`config.mk`:
```
export PLATFORM = asap7
export DESIGN_NAME = mem_stage_lsu
export DESIGN_NICKNAME = d
export VERILOG_FILES = /design/src/rtl/mem_stage_lsu.sv
export SDC_FILE = /design/constraint.sdc
export NUM_CORES = 1
export LEC_CHECK = 0
export ABC_CLOCK_PERIOD_IN_PS = 1445
export BUFFER_PORTS_ARGS = -buffer_cell BUFx2_ASAP7_75t_R
export CORE_MARGIN = 1
export CORE_UTILIZATION = 35
export CORNER = WC
export CTS_BUF_LIST = BUFx2_ASAP7_75t_R
export CTS_CLUSTER_DIAMETER = 40
export DETAILED_ROUTE_END_ITERATION = 8
export GPL_TIMING_DRIVEN = 0
export SETUP_SLACK_MARGIN = 20.0
export SYNTH_ARGS = -nofsm -noshare
export SYNTH_HDL_FRONTEND = slang
export SYNTH_SLANG_ARGS = --single-unit
```
`constraint.sdc`:
```
# times in ps, capacitances in fF
create_clock -name clock -period 1445 [get_ports clock]
set_clock_uncertainty 20 [all_clocks]
set_input_delay 72.25 -clock clock [delete_from_list [all_inputs] [get_ports clock]]
set_output_delay 72.25 -clock clock [all_outputs]
set_load 1 [all_outputs]
```
`src/rtl/mem_stage_lsu.sv`:
```
// MEM-stage load/store unit: turns a load/store into a req/ack bus transaction,
// formats load data for MEM/WB, and stalls the pipeline until the access completes.
module mem_stage_lsu #(
  parameter int unsigned TIMEOUT_CYCLES = 255
) (
  input  logic        clock,
  input  logic        reset,
  input  logic        MemReadM,
  input  logic        MemWriteM,
  input  logic [2:0]  funct3M,
  input  logic [31:0] ALUResultM,
  input  logic [31:0] WriteDataM,
  output logic [31:0] ReadDataM,
  output logic        StallM,
  output logic        FaultM,
  output logic        mem_req,
  output logic        mem_we,
  output logic [31:0] mem_addr,
  output logic [31:0] mem_wdata,
  output logic [3:0]  mem_wstrb,
  input  logic [31:0] mem_rdata,
  input  logic        mem_ack,
  input  logic        mem_err
);

  typedef enum logic [1:0] {IDLE, BUSY, DONE} state_t;

  localparam int CW = (TIMEOUT_CYCLES > 1) ? $clog2(TIMEOUT_CYCLES + 1) : 1;

  state_t        state, stateNext;
  logic [CW-1:0] cnt;
  logic [2:0]    f3Lat;
  logic [1:0]    laneLat;
  logic          isLoad;
  logic          faultPend;
  logic          attempt, access, legalF3, aligned, legal, timeoutHit;

  function automatic logic [31:0] fmtLoad(input logic [2:0] f3, input logic [1:0] lane,
                                          input logic [31:0] rdata);
    logic [31:0] sh;
    sh = rdata >> {lane, 3'b000};
    case (f3)
      3'b000:  return {{24{sh[7]}}, sh[7:0]};
      3'b001:  return {{16{sh[15]}}, sh[15:0]};
      3'b100:  return {24'h0, sh[7:0]};
      3'b101:  return {16'h0, sh[15:0]};
      default: return rdata;
    endcase
  endfunction

  function automatic logic [3:0] storeStrb(input logic [2:0] f3, input logic [1:0] lane);
    case (f3)
      3'b000:  return 4'b0001 << lane;
      3'b001:  return lane[1] ? 4'b1100 : 4'b0011;
      default: return 4'b1111;
    endcase
  endfunction

  function automatic logic [31:0] storeData(input logic [2:0] f3, input logic [31:0] wd);
    case (f3)
      3'b000:  return {4{wd[7:0]}};
      3'b001:  return {2{wd[15:0]}};
      default: return wd;
    endcase
  endfunction

  // Request decode: both read and write asserted is an illegal access.
  always_comb begin
    attempt = MemReadM | MemWriteM;
    access  = MemReadM ^ MemWriteM;
    if (MemWriteM)
      legalF3 = (funct3M == 3'b000) || (funct3M == 3'b001) || (funct3M == 3'b010);
    else
      legalF3 = (funct3M == 3'b000) || (funct3M == 3'b001) || (funct3M == 3'b010) ||
                (funct3M == 3'b100) || (funct3M == 3'b101);
    case (funct3M[1:0])
      2'b01:   aligned = ~ALUResultM[0];
      2'b10:   aligned = (ALUResultM[1:0] == 2'b00);
      default: aligned = 1'b1;
    endcase
    legal      = access && legalF3 && aligned;
    timeoutHit = (TIMEOUT_CYCLES != 0) && ((32'(cnt) + 32'd1) == TIMEOUT_CYCLES);
  end

  always_comb begin
    stateNext = state;
    StallM    = 1'b0;
    FaultM    = 1'b0;
    case (state)
      IDLE: begin
        if (attempt && !legal) begin
          FaultM = 1'b1;
        end else if (legal) begin
          StallM    = 1'b1;
          stateNext = BUSY;
        end
      end
      BUSY: begin
        StallM = 1'b1;
        // An ack in the final allowed cycle wins over the timeout.
        if (mem_ack || timeoutHit) stateNext = DONE;
      end
      DONE: begin
        FaultM    = faultPend;
        stateNext = IDLE;
      end
      default: stateNext = IDLE;
    endcase
  end

  always_ff @(posedge clock or posedge reset) begin
    if (reset) begin
      state     <= IDLE;
      cnt       <= '0;
      f3Lat     <= 3'b000;
      laneLat   <= 2'b00;
      isLoad    <= 1'b0;
      faultPend <= 1'b0;
      ReadDataM <= 32'h0;
      mem_req   <= 1'b0;
      mem_we    <= 1'b0;
      mem_addr  <= 32'h0;
      mem_wdata <= 32'h0;
      mem_wstrb <= 4'b0000;
    end else begin
      state <= stateNext;
      case (state)
        IDLE: begin
          if (legal) begin
            mem_req   <= 1'b1;
            mem_we    <= MemWriteM;
            mem_addr  <= {ALUResultM[31:2], 2'b00};
            mem_wstrb <= MemWriteM ? storeStrb(funct3M, ALUResultM[1:0]) : 4'b0000;
            mem_wdata <= MemWriteM ? storeData(funct3M, WriteDataM) : 32'h0;
            f3Lat     <= funct3M;
            laneLat   <= ALUResultM[1:0];
            isLoad    <= MemReadM;
            cnt       <= '0;
            faultPend <= 1'b0;
          end
        end
        BUSY: begin
          cnt <= cnt + CW'(1);
          if (mem_ack) begin
            mem_req   <= 1'b0;
            faultPend <= mem_err;
            if (isLoad) ReadDataM <= mem_err ? 32'h0 : fmtLoad(f3Lat, laneLat, mem_rdata);
          end else if (timeoutHit) begin
            mem_req   <= 1'b0;
            faultPend <= 1'b1;
            if (isLoad) ReadDataM <= 32'h0;
          end
        end
        DONE:    faultPend <= 1'b0;
        default: ;
      endcase
    end
  end

endmodule

```
# [Word-level counts from Yosys, hierarchy flattened]
# Cells that the tools add are included.
# W data, S select, Z words.
[word_totals] register_bits=117 inputBits=105 out_inout_bits=104 word_cells=89
[classes] add_sub_neg=2 eq_ne=16 n_shift=2 muxes=32 n_bitwise=3 reduce_logical=22
[ops] cell="$mux W32" count=6
[ops] cell="$pmux W32 S4" count=1
[ops] cell="$pmux W32 S2" count=1
[ops] cell="$shr A32 B5 Y16" count=1
[ops] cell="$pmux W8 S2" count=1
[ops] cell="$eq A3 B3 Y1 const B" count=4
[ops] cell="$reduce_and A3 Y1" count=4
[ops] cell="$mux W1" count=10
[ops] cell="$add A8 B1 Y9 const B" count=1
[ops] cell="$eq A9 B8 Y1 const B" count=1
[ops] cell="$add A8 B1 Y8 const B" count=1
[ops] cell="$mux W4" count=2
[ops] cell="$mux W8" count=1
[ops] cell="$pmux W1 S2" count=4
[ops] cell="$pmux W4 S2" count=1
[ops] cell="$eq A3 B1 Y1 const B" count=2
[ops] cell="$logic_not A3 Y1" count=2
[ops] cell="$mux W2" count=3
[ops] cell="$ne A2 B2 Y1 const B" count=3
[ops] cell="$logic_or A1 B1 Y1" count=5
[ops] cell="$eq A2 B1 Y1 const B" count=2
[ops] cell="$eq A2 B2 Y1 const B" count=2
[ops] cell="$logic_not A2 Y1" count=2
[ops] cell="$pmux W2 S2" count=1
[ops] cell="12 further kinds" count=16

# [Logic depth before layout (Yosys ltp)]
[logic_depth] word_depth=12 ltp_mapped=8 ltp_nobuf=5

# [Worst setup path after synthesis]
# Ideal clock, no wire load.
[synth_path] path_type="register to register" from="reg cnt[5]" to="reg ReadDataM[17]" setup_ps=39.0 t_arrival_ps=390.8 required_time_ps=1386.0 slack_ps=995.1 path_stages_with_launch=7 path_buffers=1 synth_period_minus_slack_ps=449.9 cell_sequence="DFFASRHQNx1 > OR4x1 > OA31x2 > NOR3x2 > NAND2x2 > BUFx3 > OAI22x1"
[synth_via] elab_chain_len=4
[synth_rtl] item="start, declared" line="31" source="logic [CW-1:0] cnt;"
[synth_rtl] item="start signal, assigned" line="143" source="cnt <= cnt + CW'(1);"
[synth_rtl] item="$add A8 B1 Y9" line="82" source="timeoutHit = (TIMEOUT_CYCLES != 0) && ((32'(cnt) + 32'd1) == TIMEOUT_CYCLES);"
[synth_rtl] item="$eq A9 B8 Y1" line="82"
[synth_rtl] item="$reduce_bool A2 Y1 (no line)"
[synth_rtl] item="$reduce_and A3 Y1 (no line)"
[synth_rtl] item="end signal, assigned" line="147" source="if (isLoad) ReadDataM <= mem_err ? 32'h0 : fmtLoad(f3Lat, laneLat, mem_rdata);"
[synth_rtl] item="end, declared" line="13" source="output logic [31:0] ReadDataM,"
# Every way passes these cells.
# A chain may end at the register's enable or synchronous reset.

# [Final worst setup path]
[layout_path] from="reg state[1]" to="out FaultM"
[layout_via] elab_chain_len=2 word_cells_on_any_way=3 cone_classes="eq/ne (1); mux (1); reduce/logical (1)"
[layout_rtl] item="start, declared" line="30" source="state_t state, stateNext;"
[layout_rtl] item="start signal, assigned" line="126" source="state <= stateNext;"
[layout_rtl] item="$eq A2 B2 Y1 / $logic_not A2 Y1 (equally long branches)" line="89" source="case (state)"
[layout_rtl] item="$pmux W1 S2 (*)" line="89"
[layout_rtl] item="end, declared" line="15" source="output logic FaultM,"
# Every way passes the cells marked *; elsewhere a longest branch is shown, timed or not.

==> impl_metrics.toml <==
[outcome]
outcome = "finished clean"

[routing]
wl_um = 2700
drt_iter0_markers = 152
wl_m2_um = 1030
wl_m4_um = 310
route.m3.wl_um = 1270
ant_nets = 0
vias = 8603
first_pass_iters = 4
drc = 0
viasPerCell = 6.27
routedWlPerCell_um = 1.97

[die]
die_h_um = 18.5
io_pins = 209
core-area_um2 = 266
die_area_um2 = 341
initial_core_util_pct = 35.6
rows = 60
die_w_um = 18.5

[synth]
synth_area_um2 = 94.8
synth-warning-count = 1
synth_cell_types = 38
syn_area_per_cell_um2 = 0.137
netlist_instances = 692
ys_seq_elements = 117
seq_area_frac_synth_pct = 46.8

[timing]
period_minus_slack_ps = 577
slew_headroom_pct = 47.6
setup_tns_ps = 0
setup_ws_ps = 868
max_freq_mhz = 1730
finalSetupViolCount = 0
finalMaxSlewViolations = 0
hold_violations = 0
rsz0062_at_grt = "false"
tightest_slew_ps = 168
fin_crit_sh_pct = 39.9

[cts]
path_clk_slew_ps = 59
htree_levels = 4
tritoncts = "built"
cts_buffers = 17
root_buffer = "BUFx2"
clock_path_buffers = 2
cts.sinks = 117
clock_latency_ps = 127
cts_setup_buffers = 0
ctsResizeCount = 0

[critical_path]
cp-end-kind = "primary output"
crit_family = "flip-flops"
critPathMaxStageDelay_ps = 146
rr_startpoint = "cnt[5]"
worst-path-buf-inv = 3
criticalPathCategory = "reg -> out"
rrSetupSlack_ps = 942
worst_ep_arrival_time_ps = 485
path_max_fanout = 7
start_kind = "flop"
crit_slowest_cell = "DFFASRHQNx1"
worstPathRequired_ps = 1353
critical_path.cell_chain = "AND2x2 -> INVx1 -> NOR2x1 -> AO32x1 -> BUFx2 -> BUFx2"
crit_start = "state[1]"
path_common_cell = "BUFx2"

[place]
pre_cts_slack_ps = 923
io_buffers = 206
dpl_cell_area_um2 = 119
dp_cells = 1138
place.gp.congestion = 0.561
hpwl_um = 2000

[global_routing]
overflow = 0
grt_pass1_wl_um = 4140
grt_pass1_vias = 7910
grt_max_degree = 34
grt_use_total_pct = 9.46

[final_layout]
design_area_um2 = 138
instances_no_fill = 1372
area_delta_synth_final_pct = 45.1
drive_above_1_share_pct = 51.6
n_fill_cell = 1459
nets = 1344
layout_commonest_cell = "BUFx2"
antenna-diode-count = 0
final_cell_mix = "BUFx2 (464), INVx1 (149), DFFASRHQNx1 (117), TIEHIx1 (117), AO21x1 (82)"

[power_and_ir_drop]
power.total_uw = 282
ir_drop_v = 0.000750
p_leak_uw = 1.39
p_per_area_nw_per_um2 = 2050

[min_path]
hold_path_class = "in -> reg"
hold_path_startpoint = "mem_rdata[28]"

[job]
drv_cap = 0
-- registers in the layout (all words and copies together), names as in the netlist --
name       cells
isLoad         1
ReadDataM     32
cnt            8
mem_wstrb      4
f3Lat          3
laneLat        2
faultPend      1
mem_wdata     32
state          2
mem_addr      30
mem_req        1
mem_we         1
-- path summary, 6_finish.rpt --
check                           depth (start not counted)       endpoint
max in group asynchronous                               6   mem_addr[31]
worst min register to register                          1  ReadDataM[28]
worst min-delay path                                    5  ReadDataM[28]
worst max register to register                          6  ReadDataM[22]
min in group asynchronous                               6  ReadDataM[21]
worst max-delay path                                    6         FaultM
-- logic make-up (layout without fill, tap and decap cells) --
logic type	after synthesis	after routing	synth area share, %
AOI/OAI and AO/OA	273	273	32.0
buffers and inverters	205	648	11.6
DFF	117	117	46.8
and+or+nand+nor	92	92	8.95
xor gates and xnor gates	3	3	0.508
other	2	119	0.0923
-- per-stage QoR --
| stage | hold slack, ps | utilization (%) |
|---|---|---|
| detailed placement | 62.9 | 44.9 |
| global placement | 62.4 | 44.5 |
| CTS | 0.0355 | 51.2 |
| floorplan | 59.6 | - |
| finish | 12.3 | 51.7 |
| global route | 0.456 | 51.7 |
-- synthesized netlist by cell type, drive strengths merged --
cell,number,area share (%)
TIEHI,1,0.046
AOI211,2,0.37
OA21,61,6.6
AND3,8,0.74
AND5,1,0.12
AO211,1,0.25
OR2,11,1.0
AO21,83,7.7
OAI22,18,2.8
NOR2,17,1.6
OR4,5,0.54
DFFASRHQN,117,47
INV,150,6.9
TIELO,1,0.046
OA31,1,0.23
AO32,9,1.1
XNOR2,2,0.34
AOI22,1,0.15
OAI21,5,0.62
AND2,17,1.6
OR3,15,1.4
AO22,37,5.1
OA22,7,1.1
BUF,55,4.7
XOR2,1,0.17
OA33,1,0.15
NAND2,17,1.7
OA211,40,4.9
NOR3,1,0.31
AOI21,4,0.49
AO221,2,0.31
AOI221,1,0.22
-- routing by layer --
metal  vias to the layer above  track usage, %  part of all wire, %
M1                        3298               -                    -
M3                         577            18.2                   47
M5                           0            2.38                  3.6
M2                        4622            22.0                   38
M6                           0               0                    0
M4                         106            3.99                   11
M7                           -               0                    0
-- cell type report --
cell class	instances	area, um^2	share of cell area, %
multi-input cells	368	39.3	28.6
flip-flops and latches	117	44.4	32.3
tie cells	119	5.21	3.79
well taps	120	3.50	2.54
clock buffers	17	1.24	0.901
repair buffers	411	30.7	22.3
plain buffers	55	4.45	3.23
clock inverters	15	2.13	1.55
inverters	150	6.60	4.80
-- worst register-to-register path, stage by stage, from the launching register on --
cell         delay [ps]
DFFASRHQNx1         136
OR4x1                73
OA31x2               60
NOR3x2               44
NAND2x2              42
BUFx3                65
OAI22x1              29
-- repair_timing --
item | in CTS | in global routing
hold buffers | 184 | 18
setup endpoints to repair | 0 | 0
hold endpoints to repair | 110 | 18
-- where the power goes --
group          switching, uW  internal [uW]
Sequential              9.56           91.2
Combinational           58.4           72.6
Clock                   34.3           14.8
Total                    102            179
Note: power is estimated with default switching activity, not from simulation.
